===== src/rtl/fetch_pkg.sv =====
// Shared types and constants for the instruction fetch unit.
package fetch_pkg;

    typedef enum logic [1:0] {
        RUN   = 2'd0,
        WAIT  = 2'd1,
        DRAIN = 2'd2,
        HALT  = 2'd3
    } fetch_state_t;

    localparam logic [31:0] INSN_NOP = 32'h0000_0013;

    typedef struct packed {
        logic [31:0] insn;
        logic [31:0] pc;
    } fetch_entry_t;

    function automatic logic [31:0] align_word(input logic [31:0] addr);
        return {addr[31:2], 2'b00};
    endfunction

endpackage


===== src/rtl/fetch_if.sv =====
// Fetch unit bus: imem request/response, execute redirect, decode handshake, fault.
// Handshakes: a beat transfers on the rising edge where valid (req) and ready (gnt) are both high;
// a producer holds its payload stable while valid is high and ready is low.
interface fetch_if;
    logic        imem_req_o;
    logic [31:0] imem_addr_o;
    logic        imem_gnt_i;
    logic        imem_rvalid_i;
    logic [31:0] imem_rdata_i;
    logic        redirect_i;
    logic [31:0] redirect_pc_i;
    logic        ins_valid_o;
    logic        ins_ready_i;
    logic [31:0] ins_o;
    logic [31:0] ins_pc_o;
    logic        fault_o;

    modport master (
        output imem_req_o, imem_addr_o, ins_valid_o, ins_o, ins_pc_o, fault_o,
        input  imem_gnt_i, imem_rvalid_i, imem_rdata_i, redirect_i, redirect_pc_i, ins_ready_i
    );

    modport slave (
        input  imem_req_o, imem_addr_o, ins_valid_o, ins_o, ins_pc_o, fault_o,
        output imem_gnt_i, imem_rvalid_i, imem_rdata_i, redirect_i, redirect_pc_i, ins_ready_i
    );
endinterface


===== src/rtl/fetch_fifo.sv =====
// Registered fetch queue of {insn, pc} entries; flush empties it on the same edge.
module fetch_fifo
    import fetch_pkg::*;
#(
    parameter int DEPTH = 2
) (
    input  logic                         clk,
    input  logic                         rst_n,
    input  logic                         i_push,
    input  fetch_entry_t                 i_push_data,
    input  logic                         i_pop,
    input  logic                         i_flush,
    output fetch_entry_t                 o_head,
    output logic [$clog2(DEPTH+1)-1:0]   o_count
);
    localparam int CW = $clog2(DEPTH + 1);
    localparam int PW = (DEPTH > 1) ? $clog2(DEPTH) : 1;
    localparam logic [PW-1:0] LAST = PW'(DEPTH - 1);

    fetch_entry_t  r_mem [DEPTH];
    logic [PW-1:0] r_rd_ptr;
    logic [PW-1:0] r_wr_ptr;
    logic [CW-1:0] r_count;
    logic          w_do_push;
    logic          w_do_pop;

    function automatic logic [PW-1:0] next_ptr(input logic [PW-1:0] p);
        return (p == LAST) ? '0 : p + 1'b1;
    endfunction

    // A pop frees the head slot this edge, so a full queue may still accept a push.
    assign w_do_pop  = i_pop && (r_count != '0);
    assign w_do_push = i_push && ((r_count != CW'(DEPTH)) || w_do_pop);

    always_ff @(posedge clk) begin
        if (!rst_n || i_flush) begin
            r_rd_ptr <= '0;
            r_wr_ptr <= '0;
            r_count  <= '0;
        end else begin
            if (w_do_push) r_wr_ptr <= next_ptr(r_wr_ptr);
            if (w_do_pop)  r_rd_ptr <= next_ptr(r_rd_ptr);
            case ({w_do_push, w_do_pop})
                2'b10:   r_count <= r_count + 1'b1;
                2'b01:   r_count <= r_count - 1'b1;
                default: r_count <= r_count;
            endcase
        end
    end

    always_ff @(posedge clk) begin
        if (w_do_push) r_mem[r_wr_ptr] <= i_push_data;
    end

    assign o_head  = r_mem[r_rd_ptr];
    assign o_count = r_count;
endmodule


===== src/rtl/instr_fetch_unit.sv =====
// Instruction fetch unit: PC, one-outstanding imem fetch FSM, fetch queue and redirect handling.
// Optional MISALIGN_CHECK_EN: a misaligned redirect target raises a sticky fault and halts fetch.
module instr_fetch_unit
    import fetch_pkg::*;
#(
    parameter logic [31:0] RESET_PC = 32'h0000_0000,
    parameter int          FQ_DEPTH = 2
) (
    input  logic        clk,
    input  logic        rst_n,
    fetch_if.master     bus,
    output logic [1:0]  o_dbg_state
);
    localparam int CW = $clog2(FQ_DEPTH + 1);
    localparam logic [1:0] ST_RUN   = RUN;
    localparam logic [1:0] ST_WAIT  = WAIT;
    localparam logic [1:0] ST_DRAIN = DRAIN;
    localparam logic [1:0] ST_HALT  = HALT;

    logic [1:0]    r_state;
    logic [1:0]    w_state_nxt;
    logic [31:0]   r_pc;
    logic [31:0]   r_req_pc;
    logic          w_misalign;
    logic          w_redirect;
    logic          w_halt_now;
    logic          w_req;
    logic          w_gnt;
    logic          w_push;
    logic          w_pop;
    logic          w_valid;
    logic [CW-1:0] w_count;
    fetch_entry_t  w_head;
    fetch_entry_t  w_push_data;

`ifdef MISALIGN_CHECK_EN
    logic r_fault;
    assign w_misalign = bus.redirect_pc_i[1:0] != 2'b00;
`else
    assign w_misalign = 1'b0;
`endif

    assign w_redirect  = bus.redirect_i && (r_state != ST_HALT);
    assign w_halt_now  = w_redirect && w_misalign;
    assign w_req       = rst_n && (r_state == ST_RUN) && (w_count < CW'(FQ_DEPTH)) && !bus.redirect_i;
    assign w_gnt       = w_req && bus.imem_gnt_i;
    // A redirect on the same edge beats both the push of a returning word and a decode pop.
    assign w_push      = (r_state == ST_WAIT) && bus.imem_rvalid_i && !w_redirect;
    assign w_valid     = rst_n && (w_count != '0);
    assign w_pop       = w_valid && bus.ins_ready_i && !w_redirect;
    assign w_push_data = '{insn: bus.imem_rdata_i, pc: r_req_pc};

    fetch_fifo #(.DEPTH(FQ_DEPTH)) u_fifo (
        .clk         (clk),
        .rst_n       (rst_n),
        .i_push      (w_push),
        .i_push_data (w_push_data),
        .i_pop       (w_pop),
        .i_flush     (w_redirect),
        .o_head      (w_head),
        .o_count     (w_count)
    );

    always_comb begin
        w_state_nxt = r_state;
        case (r_state)
            ST_RUN:   if (w_gnt) w_state_nxt = ST_WAIT;
            ST_WAIT: begin
                if (bus.imem_rvalid_i)  w_state_nxt = ST_RUN;
                else if (w_redirect)    w_state_nxt = ST_DRAIN;
            end
            ST_DRAIN: if (bus.imem_rvalid_i) w_state_nxt = ST_RUN;
            default:  w_state_nxt = r_state;
        endcase
        if (w_halt_now) w_state_nxt = ST_HALT;
    end

    always_ff @(posedge clk) begin
        if (!rst_n) begin
            r_state  <= ST_RUN;
            r_pc     <= RESET_PC;
            r_req_pc <= '0;
        end else begin
            r_state <= w_state_nxt;
            if (w_redirect)  r_pc <= align_word(bus.redirect_pc_i);
            else if (w_gnt)  r_pc <= r_pc + 32'd4;
            if (w_gnt)       r_req_pc <= r_pc;
        end
    end

`ifdef MISALIGN_CHECK_EN
    always_ff @(posedge clk) begin
        if (!rst_n)          r_fault <= 1'b0;
        else if (w_halt_now) r_fault <= 1'b1;
    end
    assign bus.fault_o = r_fault;
`else
    assign bus.fault_o = 1'b0;
`endif

    assign bus.imem_req_o  = w_req;
    assign bus.imem_addr_o = r_pc;
    assign bus.ins_valid_o = w_valid;
    assign bus.ins_o       = w_valid ? w_head.insn : INSN_NOP;
    assign bus.ins_pc_o    = w_valid ? w_head.pc : 32'h0;
    assign o_dbg_state     = r_state;
endmodule


===== src/flat_wrapper.sv =====
// flat-port wrapper written by rule: the top's interface ports become plain ports
module instr_fetch_unit_flat import fetch_pkg::*;
#(
    parameter logic [31:0] RESET_PC = 32'h0000_0000,
    parameter int          FQ_DEPTH = 2
)
  (clk, rst_n, o_dbg_state, bus_imem_req_o, bus_imem_addr_o, bus_ins_valid_o, bus_ins_o, bus_ins_pc_o, bus_fault_o, bus_imem_gnt_i, bus_imem_rvalid_i, bus_imem_rdata_i, bus_redirect_i, bus_redirect_pc_i, bus_ins_ready_i);
  fetch_if bus_i ();
  input  logic clk;
  input  logic rst_n;
  output logic [1:0] o_dbg_state;
  output wire logic [$bits(bus_i.imem_req_o)-1:0] bus_imem_req_o;
  output wire logic [$bits(bus_i.imem_addr_o)-1:0] bus_imem_addr_o;
  output wire logic [$bits(bus_i.ins_valid_o)-1:0] bus_ins_valid_o;
  output wire logic [$bits(bus_i.ins_o)-1:0] bus_ins_o;
  output wire logic [$bits(bus_i.ins_pc_o)-1:0] bus_ins_pc_o;
  output wire logic [$bits(bus_i.fault_o)-1:0] bus_fault_o;
  input wire logic [$bits(bus_i.imem_gnt_i)-1:0] bus_imem_gnt_i;
  input wire logic [$bits(bus_i.imem_rvalid_i)-1:0] bus_imem_rvalid_i;
  input wire logic [$bits(bus_i.imem_rdata_i)-1:0] bus_imem_rdata_i;
  input wire logic [$bits(bus_i.redirect_i)-1:0] bus_redirect_i;
  input wire logic [$bits(bus_i.redirect_pc_i)-1:0] bus_redirect_pc_i;
  input wire logic [$bits(bus_i.ins_ready_i)-1:0] bus_ins_ready_i;
  assign bus_imem_req_o = bus_i.imem_req_o;
  assign bus_imem_addr_o = bus_i.imem_addr_o;
  assign bus_ins_valid_o = bus_i.ins_valid_o;
  assign bus_ins_o = bus_i.ins_o;
  assign bus_ins_pc_o = bus_i.ins_pc_o;
  assign bus_fault_o = bus_i.fault_o;
  assign bus_i.imem_gnt_i = bus_imem_gnt_i;
  assign bus_i.imem_rvalid_i = bus_imem_rvalid_i;
  assign bus_i.imem_rdata_i = bus_imem_rdata_i;
  assign bus_i.redirect_i = bus_redirect_i;
  assign bus_i.redirect_pc_i = bus_redirect_pc_i;
  assign bus_i.ins_ready_i = bus_ins_ready_i;
  instr_fetch_unit #(.RESET_PC(RESET_PC), .FQ_DEPTH(FQ_DEPTH)) u_core (.clk(clk), .rst_n(rst_n), .bus(bus_i), .o_dbg_state(o_dbg_state));
endmodule

===== config.mk =====
export PLATFORM = asap7
export DESIGN_NAME = instr_fetch_unit_flat
export DESIGN_NICKNAME = d
export VERILOG_FILES = /design/src/rtl/fetch_pkg.sv /design/src/rtl/fetch_if.sv /design/src/rtl/fetch_fifo.sv /design/src/rtl/instr_fetch_unit.sv /design/src/flat_wrapper.sv
export SDC_FILE = /design/constraint.sdc
export NUM_CORES = 1
export LEC_CHECK = 0
export ABC_AREA = 1
export BUFFER_PORTS_ARGS = -buffer_cell BUFx2_ASAP7_75t_R
export CORE_ASPECT_RATIO = 1.2
export CORE_MARGIN = 1.2
export CORE_UTILIZATION = 45
export CORNER = WC
export CTS_CLUSTER_DIAMETER = 25
export DETAILED_ROUTE_END_ITERATION = 7
export GPL_TIMING_DRIVEN = 0
export PLACE_DENSITY_LB_ADDON = 0.08
export REMOVE_ABC_BUFFERS = 1
export SLEW_MARGIN = 20
export SYNTH_ARGS = -nofsm -noshare
export SYNTH_HDL_FRONTEND = slang
export SYNTH_HIERARCHICAL = 1
export SYNTH_MINIMUM_KEEP_SIZE = 0
export SYNTH_SLANG_ARGS = --single-unit

===== constraint.sdc =====
# times in ps, capacitances in fF
create_clock -name clk -period 975 [get_ports clk]
set_input_delay 195 -clock clk [delete_from_list [all_inputs] [get_ports clk]]
set_output_delay 195 -clock clk [all_outputs]
set_load 0.5 [all_outputs]

==> results.json, run 1 <==
{
  "outcome": "finished clean",
  "routed_wl_um": 2830,
  "yosysTopAreaCell": "DFFHQNx1",
  "required_ps": 780,
  "syn_area_um2": 152,
  "synth-simple-area-share_pct": 25.7,
  "skew_ps": 9.38,
  "layout-drive-gt1-share_pct": 32.7,
  "cts_resized": 0,
  "portBuffers": 165,
  "critPathKind": "in -> out",
  "max_stage_delay_ps": 89,
  "r2r_start": "u_core/o_dbg_state[1]",
  "syn_inst": 1190,
  "p_leak_uw": 2.40,
  "h-tree-depth": 4,
  "clock_sinks": 195,
  "synth_comb_area_leader": "simple AND/OR/NAND/NOR gates",
  "crit_fanout": 44,
  "grt_max_degree": 48,
  "reg2reg_depth": 12,
  "rrSetupSlack_ps": 273,
  "dieWidth_um": 19.2,
  "holdPathStages": 1,
  "firstDrtPassIters": 2,
  "rows": 73,
  "vias_per_cell": 6.33,
  "crit_chain": "BUFx3 -> OA21x2 -> BUFx10 -> BUFx6f -> AND2x2 -> BUFx2",
  "start_util_pct": 46.2,
  "via_count": 9489,
  "boundaryPins": 171,
  "synthDistinctLibCells": 32,
  "root_buffer": "BUFx4",
  "post-route-min-period_ps": 747,
  "gr-total-overflow": 0,
  "grt_pass1_wl_um": 4480,
  "critical-path-slowest-cell": "BUFx3",
  "fin_crit_sh_pct": 76.6,
  "drv_slew": 0,
  "setup_viol": 0,
  "clk_pin_slew_ps": 28,
  "ys_ff_latch": 195,
  "dp_hpwl_um": 2160,
  "fmax_ghz": 1.34,
  "clk_path_buf_depth": 2,
  "synth_top_area_share_pct": 37.4,
  "final_net_count": 1410,
  "die_h_um": 22.5,
  "fin_ws_ps": 228,
  "synthXorXnorAreaFrac_pct": 1.27,
  "crit_arrival_ps": 552,
  "fin_util_pct": 52.2,
  "relSlewSlack_pct": 35.8,
  "drt-initial-drc-count": 143,
  "place_ws_ps": 137,
  "area_delta_synth_final_pct": 13.1,
  "design_area_um2": 172,
  "yosysSeqAreaShare_pct": 37.4,
  "worst_pin_slew_ps": 205,
  "postCtsSetupRepairBufs": 0,
  "synth_compound_area_share_pct": 24.7,
  "fillers": 1855,
  "yosysWarningCount": 34,
  "grt_use_total_pct": 8.08,
  "routabilityCongestion": 0.551,
  "drv_cap": 0,
  "diodes": 0,
  "synthAdderAreaFrac_pct": 0,
  "dieArea_um2": 432,
  "cts_buffers": 17,
  "power-per-cell-area_nw_per_um2": 2740,
  "grt_pass1_vias": 8916,
  "syn_area_per_cell_um2": 0.128,
  "core_um2": 329,
  "finalHoldViolCount": 0,
  "insertion_delay_ps": 129,
  "wl_per_cell_um": 1.89,
  "hp-class": "reg -> reg",
  "critPathCaptureType": "primary output",
  "placed_area_um2": 166,
  "min_to": "u_core/u_fifo/r_mem[0][45]",
  "cts_tree": "built",
  "drtAntennaViolNets": 0,
  "reg2reg_to": "u_core/u_fifo/r_mem[1][40]",
  "drc": 0,
  "synthTopCellsByArea": "DFFHQNx1 37%, OAI21x1 11%, NAND2x1 8.9%",
  "worst_setup_path_start_kind": "input port",
  "hold_start": "u_core/u_fifo/r_mem[0][45]",
  "crit_buf_inv": 4,
  "vdd_drop_max_mv": 1.84,
  "ctsHoldBuffers": 0,
  "cp_top_family": "buffers and inverters",
  "rsz0062_at_grt": "no"
}
cells by family (layout without fill, tap and decap cells):
logic type | after synthesis | in the layout
DFF | 195 | 195
buffers and inverters | 230 | 387
AOI/OAI and AO/OA | 343 | 343
xor gates and xnor gates | 12 | 12
other | 1 | 7
and+or+nand+nor | 409 | 409
routing by layer:
metal  up-vias  wire length (µm)  track usage, %
M7           -                 0               0
M6           0                 0               0
M5           0                98            2.42
M4          89               168            2.67
M3         306              1340            16.1
M2        5055              1220            18.3
M1        4039                 -               -
stage by stage:
stage               std cells  setup TNS, ps  hold WS (ps)  power, µW
floorplan                1120         -13797          74.3        314
global placement         1431         -80186          75.8        330
detailed placement       1467              0          76.5        331
CTS                      1499              0          76.7        475
global route             1499              0          78.1        487
finish                   1499              0          75.5        471
cell type report:
type                            instances  area (µm²)  area share [%]
Timing Repair Buffer                  201        19.3            11.2
Multi-Input combinational cell        764        78.5            45.7
Tap cell                              146        4.26            2.48
Inverter                              154        7.00            4.07
Clock buffer                           23        4.52            2.63
Sequential cell                       195        56.9            33.1
Clock inverter                          9       0.977           0.569
Tie cell                                7       0.306           0.178
cell usage after synthesis:
master	number
AND2x2	73
AND3x1	8
AND4x1	4
AO21x1	71
AO31x2	1
AOI211x1	1
AOI21x1	34
AOI22x1	18
BUFx12f	14
BUFx2	36
BUFx3	6
BUFx4f	7
BUFx6f	13
DFFHQNx1	195
INVx1	145
INVx2	4
INVx3	3
INVx4	1
INVx5	1
NAND2x1	155
NAND2x2	28
NAND3x1	11
NAND3x2	1
NOR2x1	114
NOR2x2	6
NOR3x1	3
OA21x2	74
OAI21x1	144
OR2x2	3
OR3x1	3
TIELOx1	1
XOR2x2	12
worst reg2reg max path, delay by kind of cell, from the launching register on:
family / cells / stage delay, ps
compound gates: 3 / 149
flops: 1 / 103
buf+inv: 6 / 264
simple gates: 3 / 161
sequential cells by signal, indices dropped and copies added, names as in the netlist, named ones only:
name and cells:
u_core/bus.imem_addr_o 30, u_core/o_dbg_state 2, u_core/r_req_pc 30, u_core/u_fifo/o_count 2
u_core/u_fifo/r_mem 128, u_core/u_fifo/r_rd_ptr 1, u_core/u_fifo/r_wr_ptr 1
placed cells by master (no fill, tap or decap), drive strengths merged:
cell type  Yosys  final
AND4           4      4
AO21          71     71
BUF           76    224
CKINVDC        0      1
OAI21        144    144
AOI21         34     34
OR2            3      3
NOR3           3      3
AND3           8      8
INV          154    162
TIELO          1      7
AO31           1      1
OR3            3      3
OA21          74     74
AND2          73     73
XOR2          12     12
NOR2         120    120
AOI211         1      1
DFFHQN       195    195
AOI22         18     18
NAND2        183    183
NAND3         12     12
how the worst max path moves through the flow:
stage	cells after the start	start	to	slack, ps
2_1_floorplan	3	flip-flop	bus_ins_o[10]	-136
3_3_place_gp	7	rst_n	u_core/u_fifo/r_mem[1][50]	-492
3_5_place_dp	12	rst_n	u_core/u_fifo/r_mem[1][40]	137
4_1_cts	6	rst_n	bus_ins_pc_o[11]	229
5_1_grt	6	rst_n	bus_ins_pc_o[11]	213
6_report	6	rst_n	bus_ins_pc_o[11]	228
power breakdown:
group / total (µW) / leakage, µW / internal, µW / switching, µW
registers: 249 / 0.593 / 229 / 18.9
clock network: 148 / 0.105 / 78.6 / 68.9
logic: 74.2 / 1.70 / 40.0 / 32.5
total: 471 / 2.40 / 348 / 120
No activity file was read; power rests on OpenSTA's default activity.
==> run 2: changes to the inputs <==
==> constraint.sdc (replaced) <==
# times in ps, capacitances in fF
create_clock -name clk -period 680 [get_ports clk]
set_input_delay 136 -clock clk [delete_from_list [all_inputs] [get_ports clk]]
set_output_delay 136 -clock clk [all_outputs]
set_load 0.5 [all_outputs]
==> run 2 against run 1 <==
  * Design area increased by 0.17%
  * Combinational power increased by 43%
  * Final cell count increased by 0.27%
  * Clock power increased by 43%
  * Clock skew about the same
  * Worst hold slack got worse by 37 ps
  * Register-to-register slack got worse by 230 ps
  * Die area unchanged
  * Wire length increased by 0.21%
  * Worst setup slack got worse by 200 ps
==> results.json, run 2 (synthesis gave the netlist of run 1 again) <==
{
  "grt_use_total_pct": 8.09,
  "regArea_um2": 56.9,
  "clock_sinks": 195,
  "cts_buffers": 17,
  "relSlewSlack_pct": 35.3,
  "crit_arrival_ps": 750,
  "core_um2": 329,
  "dp_hpwl_um": 2160,
  "rows": 73,
  "crit_fanout": 44,
  "placed_area_um2": 166,
  "area_delta_synth_final_pct": 13.3,
  "final_net_count": 1414,
  "fin_crit_sh_pct": 96.2,
  "top_layer": "M5",
  "insertion_delay_ps": 129,
  "drt-initial-drc-count": 133,
  "grt_max_degree": 48,
  "drv_cap": 0,
  "critPathCaptureType": "flip-flop",
  "wl_per_cell_um": 1.89,
  "layout-drive-gt1-share_pct": 32.9,
  "cts_resized": 0,
  "routabilityCongestion": 0.551,
  "boundaryPins": 171,
  "stdcell_count": 1503,
  "p_leak_uw": 2.40,
  "largest_reg_flops": 128,
  "clk_path_buf_depth": 2,
  "grt_pass1_vias": 8908,
  "rsz0062_at_grt": "no",
  "dp.cells": 1467,
  "post-route-min-period_ps": 654,
  "r2r_start": "u_core/u_fifo/o_count[1]",
  "dieArea_um2": 432,
  "wl_m4_um": 171,
  "min_to": "u_core/bus.imem_addr_o[18]",
  "hp-class": "in -> reg",
  "skew_ps": 9.34,
  "fillers": 1853,
  "final_common_cell": "DFFHQNx1",
  "outcome": "finished clean",
  "routed_wl_um": 2840,
  "worst_pin_slew_ps": 207,
  "mostFrequentLayoutCells": "194 x DFFHQNx1, 169 x BUFx2, 155 x NAND2x1, 145 x INVx1, 144 x OAI21x1",
  "via_count": 9472,
  "rrSetupSlack_ps": 41,
  "required_ps": 775,
  "diodes": 0,
  "cts_tree": "built",
  "die_h_um": 22.5,
  "setup_viol": 0,
  "vias_per_cell": 6.30,
  "top_register": "u_core/u_fifo/r_mem",
  "drc": 0,
  "design_area_um2": 172,
  "grt_pass1_wl_um": 4480,
  "ctsHoldBuffers": 0,
  "drv_slew": 0,
  "hold_start": "bus_redirect_pc_i[18]",
  "critPathKind": "in -> reg",
  "power-per-cell-area_nw_per_um2": 3920,
  "vdd_drop_max_mv": 2.63,
  "holdPathStages": 3,
  "firstDrtPassIters": 2,
  "portBuffers": 165,
  "fmax_ghz": 1.53,
  "start_util_pct": 46.2,
  "m3_length_um": 1350,
  "reg2reg_to": "u_core/u_fifo/r_mem[1][40]",
  "drtAntennaViolNets": 0,
  "multi_input_area_um2": 78.5,
  "gr-total-overflow": 0,
  "dieWidth_um": 19.2,
  "reg2reg_depth": 12,
  "h-tree-depth": 4,
  "finalHoldViolCount": 0,
  "drt-m2-wl_um": 1220,
  "clk_pin_slew_ps": 28,
  "root_buffer": "BUFx4",
  "worst_setup_path_start_kind": "input port"
}
[run 2: changes by cell type in the layout (fill, tap and decap cells not counted), sizes merged]
cell	previous run	this run
BUF	224	228
[run 2: metrics by stage]
step / util [%] / setup TNS [ps] / hold slack, ps / power, µW / setup slack (ps)
floorplan: - / -60149 / 74.3 / 450 / -372
global placement: 48.3 / -139459 / 75.8 / 472 / -728
detailed placement: 50.6 / -3991 / 76.5 / 473 / -99.2
CTS: 52.3 / 0 / 32.7 / 680 / 16.9
global route: 52.3 / 0 / 27.3 / 697 / 11.0
finish: 52.3 / 0 / 38.4 / 674 / 25.6
[run 2: worst max-delay path by stage]
stage	cells after the start	from	slack [ps]	end
final	12	rst_n	26	u_core/u_fifo/r_mem[1][40]
after global routing	12	rst_n	11	u_core/u_fifo/r_mem[1][40]
after CTS	12	u_core/u_fifo/o_count[0]	17	u_core/u_fifo/r_mem[1][40]
after detailed placement	12	rst_n	-99	u_core/u_fifo/r_mem[1][40]
after global placement	7	rst_n	-728	u_core/u_fifo/r_mem[1][50]
after floorplan	3	flip-flop	-372	bus_ins_o[10]
[run 2: final cells by class]
| type | instances | share of cell area (%) |
|---|---|---|
| Inverter | 154 | 4.07 |
| Multi-Input combinational cell | 764 | 45.6 |
| Sequential cell | 195 | 33.1 |
| Clock inverter | 9 | 0.568 |
| Tie cell | 7 | 0.178 |
| Clock buffer | 23 | 2.63 |
| Tap cell | 146 | 2.47 |
| Timing Repair Buffer | 205 | 11.4 |
[run 2: where the power goes]
group | internal [µW] | switching (µW)
Combinational | 57.5 | 46.6
Sequential | 329 | 27.1
Clock | 113 | 99.0
[run 2: routing by layer]
metal | track usage [%] | up-vias
M7 | 0 | -
M6 | 0 | 0
M5 | 2.42 | 0
M4 | 2.67 | 87
M3 | 16.1 | 322
M2 | 18.2 | 5016
M1 | - | 4047
[run 2: repair_timing]
item | 4_1_cts | 5_1_grt
pin swaps | 1 | 0
setup buffers | 1 | 3
setup endpoints to repair | 11 | 13
endpoints found under the hold margin | 0 | 0
[run 2: critical path, cell delays in order]
cell	delay, ps
BUFx3	90
OA21x2	90
AND3x1	54
OAI21x1	42
NOR2x2	60
BUFx10	60
BUFx6f	40
BUFx6f	37
BUFx10	41
BUFx10	42
NAND2x1	19
OAI21x1	13
==> run 3: changes to the inputs <==
--- a/config.mk
+++ b/config.mk
@@ -5,7 +5,6 @@
 export SDC_FILE = /design/constraint.sdc
 export NUM_CORES = 1
 export LEC_CHECK = 0
-export ABC_AREA = 1
 export BUFFER_PORTS_ARGS = -buffer_cell BUFx2_ASAP7_75t_R
 export CORE_ASPECT_RATIO = 1.2
 export CORE_MARGIN = 1.2
==> run 3 against run 2 <==
  * First-iteration DRC count grew 36%
  * Fmax grew 1.5%
  * Largest cell class unchanged
  * Wire length grew 13%
  * Sequential share of layout area grew 1.5 points
  * Sequential cell count is the same
  * Sequential power shrank 4%
  * Highest routed layer unchanged
==> results.json, run 3 <==
{
  "top_register": "u_core/u_fifo/r_mem",
  "drv_slew": 0,
  "place_ws_ps": -185,
  "wl_per_cell_um": 2.20,
  "routabilityCongestion": 0.526,
  "power-per-cell-area_nw_per_um2": 4160,
  "p_leak_uw": 2.34,
  "synthTopCellsByArea": "DFFHQNx1 39%, OA21x2 10%, OR3x1 6.3%",
  "start_util_pct": 45.6,
  "holdPathStages": 2,
  "boundaryPins": 171,
  "die_h_um": 22.0,
  "crit_arrival_ps": 509,
  "yosysWarningCount": 34,
  "synthDistinctLibCells": 41,
  "rsz0062_at_grt": "no",
  "ys_ff_latch": 195,
  "hold_start": "bus_imem_rdata_i[0]",
  "crit_fanout": 19,
  "via_count": 9974,
  "ctsHoldBuffers": 0,
  "routed_wl_um": 3210,
  "worst_setup_path_start_kind": "flip-flop",
  "vdd_drop_max_mv": 2.14,
  "dieWidth_um": 18.8,
  "reg2reg_to": "u_core/u_fifo/r_mem[1][31]",
  "synth_most_common_cell": "DFFHQNx1",
  "cts_tree": "built",
  "reg2reg_depth": 13,
  "ys.flop_type": "DFFHQNx1",
  "fin_crit_sh_pct": 94.8,
  "dp.cells": 1413,
  "diodes": 0,
  "layout-drive-gt1-share_pct": 41.9,
  "stdcell_count": 1458,
  "relSlewSlack_pct": 61.0,
  "gr-total-overflow": 0,
  "dieArea_um2": 413,
  "critPathKind": "reg -> out",
  "drt-initial-drc-count": 181,
  "clk_pin_slew_ps": 29,
  "final_common_cell": "DFFHQNx1",
  "final_net_count": 1371,
  "syn_inst": 1182,
  "cts_buffers": 17,
  "mostFrequentLayoutCells": "193 x DFFHQNx1, 175 x BUFx2, 146 x OA21x2, 134 x INVx1, 104 x OR3x1",
  "rows": 72,
  "grt_pass1_vias": 9311,
  "grt_use_total_pct": 9.31,
  "post-route-min-period_ps": 645,
  "fin_util_pct": 52.0,
  "fmax_ghz": 1.55,
  "yosysTopAreaCell": "DFFHQNx1",
  "firstDrtPassIters": 4,
  "required_ps": 544,
  "clock_sinks": 195,
  "p_switching_uw": 178,
  "p_int_uw": 505,
  "worst_pin_slew_ps": 125,
  "setup_viol": 0,
  "fin_ws_ps": 35.3,
  "drt-m2-wl_um": 1350,
  "insertion_delay_ps": 128,
  "hp-class": "in -> reg",
  "vias_per_cell": 6.84,
  "yosys-top-cells-count": "195 x DFFHQNx1, 146 x OA21x2, 137 x INVx1",
  "regArea_um2": 56.9,
  "min_to": "u_core/u_fifo/r_mem[0][32]",
  "area_delta_synth_final_pct": 14.2,
  "largest_reg_flops": 128,
  "multi_input_area_um2": 69.4,
  "drc": 0,
  "synth_top_area_share_pct": 39.4,
  "m3_length_um": 1550,
  "pwr-share-comb_pct": 18.6,
  "wl_m4_um": 214,
  "drtAntennaViolNets": 0,
  "critPathCaptureType": "primary output",
  "outcome": "finished clean",
  "h-tree-depth": 4,
  "hold_slack_ps": 39.1,
  "rrSetupSlack_ps": 35,
  "grt_pass1_wl_um": 4900,
  "power_frac_seq_pct": 49.9,
  "core_um2": 317,
  "grt_max_degree": 29,
  "fillers": 1771,
  "syn_area_per_cell_um2": 0.122,
  "portBuffers": 165,
  "yosysSeqAreaShare_pct": 39.4,
  "dp_hpwl_um": 2280,
  "clk_path_buf_depth": 2,
  "root_buffer": "BUFx4",
  "syn_area_um2": 144,
  "switching_share_pct": 26.0,
  "r2r_start": "u_core/u_fifo/o_count[1]",
  "pwr-share-clk_pct": 31.5,
  "power.total_uw": 686,
  "synthArstFlopShare_pct": 0,
  "finalHoldViolCount": 0,
  "skew_ps": 8.98,
  "drv_cap": 0
}
run 3: cell types whose count changed after synthesis, sizes merged, moves of 44 or more:
cell	previous run	this run
NAND2	183	74
OR3	3	105
OAI21	144	7
OA21	74	146
NOR2	120	76
BUF	76	125
run 3: area by class of cell:
type	instances	share of cell area, %
tap	144	2.55
inverter	142	3.90
tie	7	0.186
sequential	195	34.5
clock inverter	11	1.41
timing repair buffer	219	12.9
clock buffer	21	2.46
multi-input combinational	719	42.1
run 3: per-stage QoR:
step	TNS (ps)	instance area, µm²
final	0	165
after global routing	0	165
after CTS	0	165
after detailed placement	-9961	157
after floorplan	-56322	133
after global placement	-171429	149
run 3: kinds of logic after synthesis:
| family | count (synthesis) | share of synthesized area [%] |
|---|---|---|
| buffers and inverters | 267 | 12.6 |
| AO/OA/AOI/OAI | 295 | 21.4 |
| other | 1 | 0.0303 |
| AND/OR/NAND/NOR | 416 | 25.7 |
| flip-flops | 195 | 39.4 |
| XOR/XNOR | 8 | 0.919 |
run 3: how the worst max path moves through the flow:
| stage | endpoint | start | cells past startpoint |
|---|---|---|---|
| final | bus_ins_o[14] | flip-flop | 7 |
| after global routing | u_core/u_fifo/r_mem[1][31] | u_core/u_fifo/o_count[1] | 13 |
| after CTS | u_core/u_fifo/r_mem[1][31] | u_core/u_fifo/o_count[1] | 13 |
| after detailed placement | u_core/u_fifo/r_mem[1][28] | rst_n | 13 |
| after global placement | u_core/u_fifo/r_mem[0][4] | rst_n | 7 |
| after floorplan | bus_ins_o[0] | flip-flop | 2 |
run 3: power by group through the flow:
stage                     Combinational [µW]  Clock, µW  Sequential, µW
after floorplan                          106          0             349
after global placement                   127          0             351
after detailed placement                 127          0             351
after CTS                                128        219             342
after global routing                     135        228             344
final                                    128        216             342
run 3: what timing repair did:
| item | CTS | global route |
|---|---|---|
| setup endpoints to repair | 72 | 14 |
| pin swaps | 1 | 0 |
| setup buffers | 13 | 0 |
| resized for setup | 1 | 1 |
run 3: worst max-delay path: stages (launching register included):
cell	delay (ps)
DFFHQNx3	128
BUFx12f	47
BUFx12	49
BUFx6f	41
NAND2x1	19
OA21x2	34
AND2x2	28
BUFx2	27
run 3: metal layers:
layer	GRT usage, %	part of all wire, %	up-vias
M1	-	-	4103
M2	21.3	42	5378
M3	19.0	48	396
M4	2.78	6.7	97
M5	2.22	3.1	0
M6	0	0	0
M7	0	0	-
